==> src/rtl/des_key_schedule.sv <==
// DES round-key generator: streams K1..K16 from a PC-1-permuted key with valid/ready handshakes.
// Define DES_KEY_SCHEDULE_DECRYPT_EN to add a decrypt input that streams K16..K1 instead.
module des_key_schedule (
  input  logic        clk,
  input  logic        rst,
  input  logic [55:0] key_in,
  input  logic        key_valid,
  output logic        key_ready,
  output logic [47:0] subkey,
  output logic        subkey_valid,
  input  logic        subkey_ready,
  output logic [3:0]  round,
  output logic        done
`ifdef DES_KEY_SCHEDULE_DECRYPT_EN
  ,
  input  logic        decrypt
`endif
);

  typedef enum logic [0:0] {StIdle, StRun} state_e;

  // PC-2 selection, 1-based positions into the 56-bit CD register
  localparam int unsigned Pc2 [48] = '{
    14, 17, 11, 24,  1,  5,  3, 28, 15,  6, 21, 10,
    23, 19, 12,  4, 26,  8, 16,  7, 27, 20, 13,  2,
    41, 52, 31, 37, 47, 55, 30, 40, 51, 45, 33, 48,
    44, 49, 39, 56, 34, 53, 46, 42, 50, 36, 29, 32
  };

  state_e      state_q, state_d;
  logic [55:0] cd_q, cd_d;
  logic [3:0]  round_q, round_d;
  logic        done_q, done_d;
`ifdef DES_KEY_SCHEDULE_DECRYPT_EN
  logic        decrypt_q, decrypt_d;
`endif

  // Shift amount for table index 0..15 (DES rounds 1..16); returns 1 when the shift is 2
  function automatic logic shift_is_two(input logic [3:0] idx);
    return !(idx == 4'd0 || idx == 4'd1 || idx == 4'd8 || idx == 4'd15);
  endfunction

  // new c[k] = c[(k+n) mod 28], halves rotated independently
  function automatic logic [55:0] rotl(input logic [55:0] v, input logic by2);
    logic [27:0] c, d;
    c = v[27:0];
    d = v[55:28];
    if (by2) begin
      c = {c[1:0], c[27:2]};
      d = {d[1:0], d[27:2]};
    end else begin
      c = {c[0], c[27:1]};
      d = {d[0], d[27:1]};
    end
    return {d, c};
  endfunction

`ifdef DES_KEY_SCHEDULE_DECRYPT_EN
  function automatic logic [55:0] rotr(input logic [55:0] v, input logic by2);
    logic [27:0] c, d;
    c = v[27:0];
    d = v[55:28];
    if (by2) begin
      c = {c[25:0], c[27:26]};
      d = {d[25:0], d[27:26]};
    end else begin
      c = {c[26:0], c[27]};
      d = {d[26:0], d[27]};
    end
    return {d, c};
  endfunction
`endif

  always_comb begin
    state_d   = state_q;
    cd_d      = cd_q;
    round_d   = round_q;
    done_d    = 1'b0;
`ifdef DES_KEY_SCHEDULE_DECRYPT_EN
    decrypt_d = decrypt_q;
`endif
    case (state_q)
      StIdle: begin
        if (key_valid) begin
          state_d = StRun;
          round_d = 4'd0;
          cd_d    = rotl(key_in, 1'b0);
`ifdef DES_KEY_SCHEDULE_DECRYPT_EN
          decrypt_d = decrypt;
          // C0D0 equals C16D16, so decryption starts from the unrotated key
          if (decrypt) cd_d = key_in;
`endif
        end
      end
      StRun: begin
        if (subkey_ready) begin
          if (round_q == 4'd15) begin
            state_d = StIdle;
            done_d  = 1'b1;
          end else begin
            round_d = round_q + 4'd1;
            cd_d    = rotl(cd_q, shift_is_two(round_q + 4'd1));
`ifdef DES_KEY_SCHEDULE_DECRYPT_EN
            if (decrypt_q) cd_d = rotr(cd_q, shift_is_two(4'd15 - round_q));
`endif
          end
        end
      end
      default: state_d = StIdle;
    endcase
  end

  always_ff @(posedge clk) begin
    if (rst) begin
      state_q   <= StIdle;
      cd_q      <= '0;
      round_q   <= 4'd0;
      done_q    <= 1'b0;
`ifdef DES_KEY_SCHEDULE_DECRYPT_EN
      decrypt_q <= 1'b0;
`endif
    end else begin
      state_q   <= state_d;
      cd_q      <= cd_d;
      round_q   <= round_d;
      done_q    <= done_d;
`ifdef DES_KEY_SCHEDULE_DECRYPT_EN
      decrypt_q <= decrypt_d;
`endif
    end
  end

  always_comb begin
    subkey = '0;
    for (int i = 0; i < 48; i++) begin
      subkey[i] = cd_q[Pc2[i] - 1];
    end
  end

  assign key_ready    = (state_q == StIdle);
  assign subkey_valid = (state_q == StRun);
  assign round        = round_q;
  assign done         = done_q;

endmodule

==> config.mk <==
export PLATFORM = ihp-sg13g2
export DESIGN_NAME = des_key_schedule
export DESIGN_NICKNAME = d
export VERILOG_FILES = /design/src/rtl/des_key_schedule.sv
export SDC_FILE = /design/constraint.sdc
export NUM_CORES = 1
export LEC_CHECK = 0
export BUFFER_PORTS_ARGS = -buffer_cell sg13g2_buf_2
export CAP_MARGIN = 20
export CORE_MARGIN = 20
export CORE_UTILIZATION = 40
export DETAILED_ROUTE_END_ITERATION = 10
export SYNTH_ARGS = -nofsm -noshare
export SYNTH_HDL_FRONTEND = slang
export SYNTH_SLANG_ARGS = --single-unit
==> constraint.sdc <==
create_clock -name clk -period 1.1 [get_ports clk]
set_input_delay 0.22 -clock clk [delete_from_list [all_inputs] [get_ports clk]]
set_output_delay 0.22 -clock clk [all_outputs]
set_load 0.03 [all_outputs]
=== Word level (Yosys, flattened, before mapping) ===
Cells that the tools add are included.

* Output and inout bits: 55
* Bits in registers: 62
* Bits of input ports: 60
* Logic and storage cells: 35

* Add/subtract/negate cells: 1
* Eq/ne operators: 7
* Reductions and logical operators: 6
* Mux-type cells: 15
* Bitwise logic cells: 2

{| class="wikitable"
|+ Operator list
! kind !! number
|-
| two-way mux 56 bit || 3
|-
| case mux 56 bit (2 select lines) || 1
|-
| two-way mux 28 bit || 2
|-
| equality test 4 bit, second input constant || 3
|-
| two-way mux 4 bit || 3
|-
| case mux 4 bit (2 select lines) || 1
|-
| inequality test 2 bit, second input constant || 3
|-
| adder 4 x 1 -> 4 bit, second input constant || 1
|-
| equality test 4 x 1 -> 1 bit, second input constant || 1
|-
| zero test 4 bit || 1
|-
| two-way mux 1 bit || 4
|-
| logical OR 1 bit || 3
|-
| AND reduction 3 bit || 1
|-
| OR reduction 3 bit || 1
|-
| NOT 1 bit || 2
|-
| case mux 1 bit (2 select lines) || 1
|}

=== Longest topological paths before layout ===
Gate-level depths: netlist (run 1).

* Depth after elaboration: 9
* Gate-level depth with buffers: 8
* Depth with buffers taken out: 4

=== Worst setup path after synthesis (run 1) ===
No wires, ideal clock.

* Path type: reg-to-reg
* Start point: register round_q[0] (netlist: round[0])
* End point: register cd_q[16]
* Period minus slack after synthesis: 1126 ps
* Setup slack: -26 ps
* Buffers on the path: 3
* Data arrival time: 999 ps
* Stages on the path, launching flop included: 8
* Cell sequence: dfrbpq_1 -> buf_8 -> or2_1 -> a21oi_2 -> buf_8 -> buf_4 -> mux2_1 -> o21ai_1

* Cells in the longest elaborated chain, start to end: 9
* Elaborated cells on any way between the ends: 15

{| class="wikitable"
|+ RTL lines
! what !! line !! source
|-
| start: declaration || 32 || <nowiki>logic [3:0] round_q, round_d;</nowiki>
|-
| start signal: assignment || 125 || <nowiki>round_q <= round_d;</nowiki>
|-
| adder 4 x 1 -> 4 bit || 102 || <nowiki>cd_d = rotl(cd_q, shift_is_two(round_q + 4'd1));</nowiki>
|-
| equality test 4 x 1 -> 1 bit / zero test 4 bit (equally long branches) || 40 || <nowiki>return !(idx == 4'd0 || idx == 4'd1 || idx == 4'd8 || idx == 4'd15);</nowiki>
|-
| logical OR 1 bit (3 in a row) || 40 ||
|-
| two-way mux 28 bit || 48 || <nowiki>if (by2) begin</nowiki>
|-
| two-way mux 56 bit || 97 || <nowiki>if (round_q == 4'd15) begin</nowiki>
|-
| two-way mux 56 bit || 96 || <nowiki>if (subkey_ready) begin</nowiki>
|-
| case mux 56 bit (2 select lines) || 82 || <nowiki>case (state_q)</nowiki>
|-
| end signal: assignment || 116 || <nowiki>cd_q <= '0;</nowiki>
|-
| end signal: assignment || 124 || <nowiki>cd_q <= cd_d;</nowiki>
|-
| end: declaration || 31 || <nowiki>logic [55:0] cd_q, cd_d;</nowiki>
|}

Parallel ways exist; a longest one is shown, timed or not. The select of a mux whose other input is x is not followed.
A chain may end at the register's enable or synchronous reset.

=== Worst setup path in the final report (run 1) ===
* Start point: register round_q[3] (netlist: round[3])
* End point: register cd_q[6]

The elaborated chain is that of the path after synthesis.

==> results of run 1 <==
-- layout make-up --
class                   instances  share of cell area
inverters                      58              0.0307
clock inverters                 2             0.00105
multi-input cells             306               0.335
flip-flops and latches         62               0.295
repair buffers                204               0.214
clock buffers                  30              0.0817
tie cells                      62              0.0435
-- cells in the mapped netlist (3+ instances only) --
library cell	n	area [µm²]
buf_8	15	354
dfrbpq_1	62	3040
nor2_1	35	254
inv_1	58	316
a22oi_1	33	358
buf_1	61	443
nand3_1	3	27.2
nor2b_1	3	27.2
and2_1	60	544
buf_2	11	99.8
buf_4	6	87.1
a221oi_1	23	334
a21oi_1	3	27.2
mux2_1	56	1020
o21ai_1	80	726
-- logic make-up (layout without fill, tap and decap cells) --
group	count (synthesis)	count (layout)	share of synthesized area
flops	62	62	0.390
compound gates	140	140	0.188
other cells	1	62	0.000933
simple gates	108	108	0.120
buf+inv	151	294	0.167
xor+xnor	2	2	0.00373
mux	56	56	0.131
-- worst max-delay path, cell delays in order, from the launching register on --
cell	delay, ns
dfrbpq_2	0.20
nand4_1	0.16
buf_4	0.14
buf_16	0.08
buf_16	0.07
a221oi_1	0.18
o21ai_1	0.11
o21ai_1	0.06
-- state kept, by name (all words and copies together), names as in the netlist --
| name | cells |
|---|---|
| done | 1 |
| round | 4 |
| cd_q | 56 |
| subkey_valid | 1 |
-- repair_timing --
item / 4_1_cts / 5_1_grt
setup endpoints to repair: 51 / 59
setup buffers: 4 / 5
gates resized for setup: 11 / 26
pin swaps: 6 / 12
-- power by group through the flow --
stage	Combinational (mW)	Sequential (mW)	Clock [mW]
after floorplan	0.683	3.28	0
after global placement	0.937	3.30	0
after detailed placement	0.953	3.30	0
after CTS	0.965	3.28	3.26
after global routing	1.08	3.29	3.37
final	0.993	3.28	3.21
-- worst paths after layout --
path                            slack [ns]                    end
worst max-delay path                 -0.05   cd_q[6]$_SDFFE_PP0P_
worst min-delay path                  0.21  cd_q[34]$_SDFFE_PP0P_
worst max register to register       -0.05   cd_q[6]$_SDFFE_PP0P_
worst min register to register        0.32  round[3]$_SDFFE_PP0P_
-- metrics by stage --
| step | total power, mW | hold WS (ns) |
|---|---|---|
| 5_1_grt | 7.73 | 0.192 |
| 4_1_cts | 7.50 | 0.189 |
| 2_1_floorplan | 3.97 | 0.369 |
| 3_3_place_gp | 4.23 | 0.336 |
| 6_report | 7.48 | 0.207 |
| 3_5_place_dp | 4.25 | 0.347 |
-- metal layers --
layer | global-route usage | part of all wire | vias up
Metal4 | 0.00284 | 0.038 | 0
Metal3 | 0.114 | 0.42 | 124
Metal5 | 0 | 0 | -
Metal1 | - | - | 2104
Metal2 | 0.197 | 0.54 | 1838
==> results.md, run 1 <==
Outcome:
- The flow ran to the end, but the final reports show violations.
- The final reports fail on fanout limit, setup timing.

Timing:
- The final worst-path cycle share is 1.04.
- Setup repair after global routing could not meet its margin everywhere.
- Headroom to the max-slew limit came out at 0.923.
- Setup total negative slack on the finished layout was measured at -0.213 ns.
- The number of max-slew violations in the final report came to 0.
- The number of max-fanout violations in the final report came to 1.
- The number of hold violations in the final report is 0.
- The clock arrives with 0.00584 ns of skew.
- After layout, the worst setup slack is -0.0472 ns.
- Timing would allow up to 872 MHz.
- For the pin with the worst max-slew slack, the measured transition is 0.193 ns.
- Setup violations remaining at the end of the flow were counted as 17.
- Counting I/O delays and the setup requirement, the final critical path takes 1.15 ns.

Routing:
- The Metal4 wire length is 698 µm.
- After detailed routing, the average wire length per cell comes to 25.1 µm.
- In this run the remaining antenna-violating nets after routing total 0.
- The first-pass iteration count of the detailed router is 4.
- The Metal3 wire length is 7600 µm.
- The ratio of routed vias to standard cells is 5.62.
- The wire length on Metal2 is 9850 µm.
- The remaining design rule violation count is 0.
- The detailed-route wire length is 18100 µm.
- After the first detailed-routing iteration, the DRC count stood at 258.
- The via count of the routed design is 4066.

Setup path:
- Data on the critical path is required at its endpoint by 1.26 ns.
- The arrival time of the worst setup path is 1.31 ns.
- The category of the worst setup path capture point is a flip-flop.
- The critical path start-end classification is flip-flop to flip-flop.
- The worst register-to-register path has a depth of 7.
- Along the worst path, the maximum fanout reaches 8.
- The source of the critical timing path is round[3]$_SDFFE_PP0P_.
- STA classifies the critical path startpoint as a flip-flop.
- The source of the worst register-to-register timing path is round[3]$_SDFFE_PP0P_.

Finish:
- Summing all multi-input logic gate instances after layout gives 3460 µm².
- The synthesis-to-finish area growth is 32.8%.
- The flip-flop and latch area is 3040 µm².
- The layout has 1078 filler cells.
- The core utilization of the finished layout is 0.545.
- The final instance area is 10300 µm².
- The library cells used most frequently in the layout, excluding fill and tap cells, are buf_2, o21ai_1, tiehi, inv_1, and2_1.
- The finished layout holds 724 standard cells, fillers aside.
- The most common library cell in the layout ignoring fill and taps is buf_2.
- 0 antenna diodes ended up in the layout.
- In the final layout, the share of cells above drive strength 1 is 0.271.
- The net count of the finished layout is 771.

Clock tree:
- In this run the clock root is driven by a buf_8.
- The clock drives 62 sinks.
- The clock latency on the worst-skew pair is 0.29 ns.
- The clock slew at the register clock pins of the worst setup and hold paths is 0.03 ns.
- The H-tree was split into 4 levels.
- The TritonCTS clock tree is done.
- Hold repair after CTS inserted 0 buffers.
- The number of buffers on the longest clock path is 2.
- Buffers inserted during clock tree synthesis total 17.

Die:
- The floorplan has 36 rows.
- The region available for standard cell placement spans 18900 µm².
- The floorplan step set the die width to 179 µm.
- The number of top-level design ports is 115.
- The die covers 32200 µm².
- In this run the vertical extent of the chip is 179 µm.
- The initial utilization of the core area, before any placement, comes to 0.411.
- The number of well-tap cells placed is 0.

Synth:
- The share of the Yosys chip area taken by registers is 0.390.
- The count of different cell masters after synthesis is 23.
- For this run, the number of Yosys warnings is 1.
- The gate count after technology mapping is 520.
- Dividing the synthesized area by the synthesized cell count gives 15.0 µm².
- In this run the cell area of the synthesized design comes to 7780 µm².
- In this run, synthesis produced a sequential element count of 62.
- The most used flip-flop cell after synthesis is dfrbpq_1.

GRT:
- The via count of the first global-routing pass is 4143.
- Global routing finished with a remaining overflow of 0.
- Entering global routing, the biggest net connects 17 pins.
- The number of antenna violations at the first check in global routing is 0.
- The total routing resource utilization after global routing is 0.0760.
- The first-pass GRT wire length is 27300 µm.

Power and ir drop:
- The share of total power dissipated in the clock network is 0.429.
- The power density of the placed cells is 723 nW/µm².
- The relative contribution of combinational cells to total power is 0.133.
- Of the total power, registers draw 0.438.
- The switching component of the power is 1.48 mW.
- The internal portion of the total power is 6.00 mW.
- The net switching share of the total power is 0.198.
- The maximum VDD drop is 8690 µV.
- The static leakage is 610 nW.

Placement:
- After detailed placement, the total cell area comes to 9160 µm².
- At the placement stage, the worst setup path has a slack of -0.126 ns.
- Detailed placement finished with a half-perimeter wire length of 14200 µm.
- The count of port buffers added during placement is 114.
- At the end of routability-driven placement, the weighted congestion stood at 0.523.
- The count of placed standard cells including taps is 683.

Hold path:
- Counting instances, the worst hold path has a depth of 4.
- The worst hold path begins at key_in[35].
- The worst hold path belongs to the class input port to flip-flop.

Flow run:
- Across the run, the number of max-cap violations was 0.
Note: power is estimated with default switching activity, not from simulation.
==> inputs of run 2 (changes only) <==
MAX_ROUTING_LAYER = Metal4   (was unset)
==> run 2 against run 1 <==
Compared with the run above:
- the flow still finishes with violations (fanout limit, setup timing)
- highest routed layer unchanged
- largest cell class unchanged
- combinational power fell by 0.6%
- sequential cell count did not move
- largest power group unchanged
- design area rose by 0.37%
- routed wire length fell by 0.38%
==> results.md, run 2 (same netlist as run 1, synthesis figures left out) <==
Die:
- For this configuration, the core starts out at a cell density of 0.411.
- 115 I/O pins were placed.
- The core footprint is 18900 µm².
- The die extent in y is 179 µm.
- The die outline area is 32200 µm².
- The floorplan has 36 rows.
- The design received a total of 0 well taps at floorplan.
- The floorplan step set the die width to 179 µm.

Setup path:
- In this design, the largest share of critical-path delay is due to compound AO/OA/AOI/OAI gates.
- STA classifies the critical path startpoint as a flip-flop.
- The required time of the critical path is 1.26 ns.
- The slowest stage of the critical path belongs to the cell dfrbpq_2.
- The number of buffers and inverters on the critical path is 3.
- The biggest fanout along the worst timing path is 8.
- The register-to-register setup slack is -0.03 ns.
- The critical path start-end classification is flip-flop to flip-flop.
- The category of the worst setup path capture point is a flip-flop.
- The cell depth of the worst flop-to-flop path is 7.
- STA puts the critical path data arrival time at 1.28 ns.
- The source of the worst register-to-register timing path is round[2]$_SDFFE_PP0P_.
- The endpoint of the worst register-to-register path is cd_q[6]$_SDFFE_PP0P_.
- The largest incremental delay on the critical path is 0.19 ns.
- Walking the worst path, the cells encountered are nand4_1 > buf_4 > buf_16 > buf_16 > a221oi_1 > o21ai_1 > o21ai_1.

Clock tree:
- No sink is reached through more buffers than the 2 on the longest clock path.
- The clock sink count is 62.
- Clock tree synthesis inserted a total of 17 buffers.
- The TritonCTS clock tree is done.
- The clock latency on the worst-skew pair is 0.29 ns.
- The maximum level of the CTS H-tree is 4.
- The root buffer cell is buf_8.
- The clock slew at the register clock pins of the worst setup and hold paths is 0.03 ns.
- In this run, post-CTS hold repair placed 0 buffers.

Placement:
- Routability-driven placement finished with a final weighted congestion of 0.648.
- Counting tap cells, the placed design contains a total of 683 instances.
- The post-detailed-placement half-perimeter wirelength is 14200 µm.
- In this run the tool buffered the top-level ports with 114 buffer cells.

Finish:
- Across the whole layout, storage elements account for 3040 µm².
- The synthesis-to-finish area growth is 33.3%.
- In the final design database the tool counted 775 nets.
- The combined area of the multi-input logic cells is 3460 µm².
- The top register by number of flip-flops is cd_q.
- The final instance count without filler cells is 728.
- The antenna cell count is 0.
- The register with the most flip-flops in the layout has 56 of them.
- The core utilization of the finished layout is 0.548.
- Of the cells placed in the final design, the portion with a size suffix greater than 1 is 0.271.
- The number of filler instances in the final layout is 1080.
- Leaving out fill and tap cells, the most frequent cell in the layout is buf_2.
- The library cells used most frequently in the layout, excluding fill and tap cells, are buf_2, o21ai_1, tiehi, inv_1, and2_1.

Timing:
- Measured against its own limit, the worst slew margin works out to 0.922.
- The number of max-fanout violations in the final report is 1.
- The worst path in the final design needs a cycle of 1.13 ns, including I/O delays and setup.
- The number of max-slew violations in the final report is 0.
- Setup repair after global routing could not meet its margin everywhere.
- In the post-route analysis, the smallest setup slack over all paths is -0.0260 ns.
- The number of hold violations in the final report is 0.
- The final worst-path cycle share is 1.02.
- The aggregate negative setup slack is -0.179 ns.
- At the pin with the least slew margin, the transition time is 0.196 ns.
- On the final layout, the worst clock skew is 0.00488 ns.
- The highest clock rate is 888 MHz.
- The number of endpoints failing setup at the final stage is 18.

Outcome:
- The run finished, with violations left.
- The final reports fail on fanout limit, setup timing.

Power and ir drop:
- The worst-case IR drop observed on VDD is 8660 µV.
- Dividing total power by cell area gives a power density of 720 nW/µm².
- The static leakage is 607 nW.
- The design draws 7.47 mW.

GRT:
- The number of antenna violations at the first check in global routing is 0.
- The via count of the first global-routing pass is 4162.
- The pin count of the biggest net entering global routing is 17.
- The final global-route overflow total is 0.
- The first global-routing pass estimated 27400 µm of wire.
- The total routing resource utilization after global routing is 0.105.

Routing:
- The remaining design rule violation count is 0.
- The count of nets left with antenna violations after detail routing is 0.
- Summed over all nets, wire length on Metal3 after detailed routing comes to 7560 µm.
- The via count of the routed design is 4062.
- The ratio of routed vias to standard cells is 5.58.
- The initial DRC count is 253.
- Dividing the detail-routed wire length by the instance count gives 24.8 µm.
- The final layout contains routed wiring with a total length of 18100 µm.
- The first-pass iteration count of the detailed router is 4.
- The wire length on Metal2 is 9760 µm.
- The Metal4 wire length is 757 µm.

Hold path:
- The worst hold path was traced through 4 stages.
- The startpoint identified for the worst hold timing path is key_in[35].
- The destination of the worst hold path is cd_q[34]$_SDFFE_PP0P_.
- The path class of the tightest hold or removal check is input port to flip-flop.

Flow run:
- Max-cap violations in this run came to 0.
## run 2: worst max path at each step
stage / startpoint / endpoint / cells after the start / slack (ns)
global placement: key_valid / cd_q[8]$_SDFFE_PP0P_ / 7 / -0.04
CTS: round[2]$_SDFFE_PP0P_ / cd_q[24]$_SDFFE_PP0P_ / 7 / -0.02
floorplan: round[2]$_SDFFE_PP0P_ / cd_q[1]$_SDFFE_PP0P_ / 6 / 0.007
global route: round[2]$_SDFFE_PP0P_ / cd_q[6]$_SDFFE_PP0P_ / 7 / -0.08
finish: round[2]$_SDFFE_PP0P_ / cd_q[6]$_SDFFE_PP0P_ / 7 / -0.03
detailed placement: round[2]$_SDFFE_PP0P_ / cd_q[2]$_SDFFE_PP0P_ / 7 / -0.13
## run 2: area by class of cell
cell class	instances	share of cell area
timing repair buffer	208	0.217
tie	62	0.0434
inverter	58	0.0306
clock buffer	30	0.0814
sequential	62	0.294
clock inverter	2	0.00105
multi-input combinational	306	0.333
## run 2: stage by stage
stage | cell area, µm² | hold slack [ns] | setup WS, ns
detailed placement | 9160 | 0.347 | -0.126
global route | 10400 | 0.193 | -0.0807
CTS | 10100 | 0.189 | -0.0190
global placement | 9140 | 0.336 | -0.0400
finish | 10400 | 0.207 | -0.0260
floorplan | 8230 | 0.369 | 0.00740
## run 2: worst min-delay path: stages
cell and delay, ns:
buf_2 0.06, and2_1 0.06, a22oi_1 0.08, o21ai_1 0.04
## run 2: layer usage
layer	share of wire	track usage	vias to the layer above
Metal1	-	-	2113
Metal2	0.54	0.196	1825
Metal3	0.42	0.114	124
Metal4	0.042	0.00327	0
Metal5	0	-	-
## run 2: repair_timing
item,CTS,global route
hold endpoints to repair,0,0
endpoints found under the setup margin,51,59
setup buffers,4,9
pin swaps,6,11
cloned,0,0
gates resized for setup,11,25
## run 2: power breakdown
group          total, mW  switching [mW]  internal [mW]
clock               3.21           0.897           2.31
sequential          3.27          0.0455           3.23
combinational      0.987           0.536          0.451
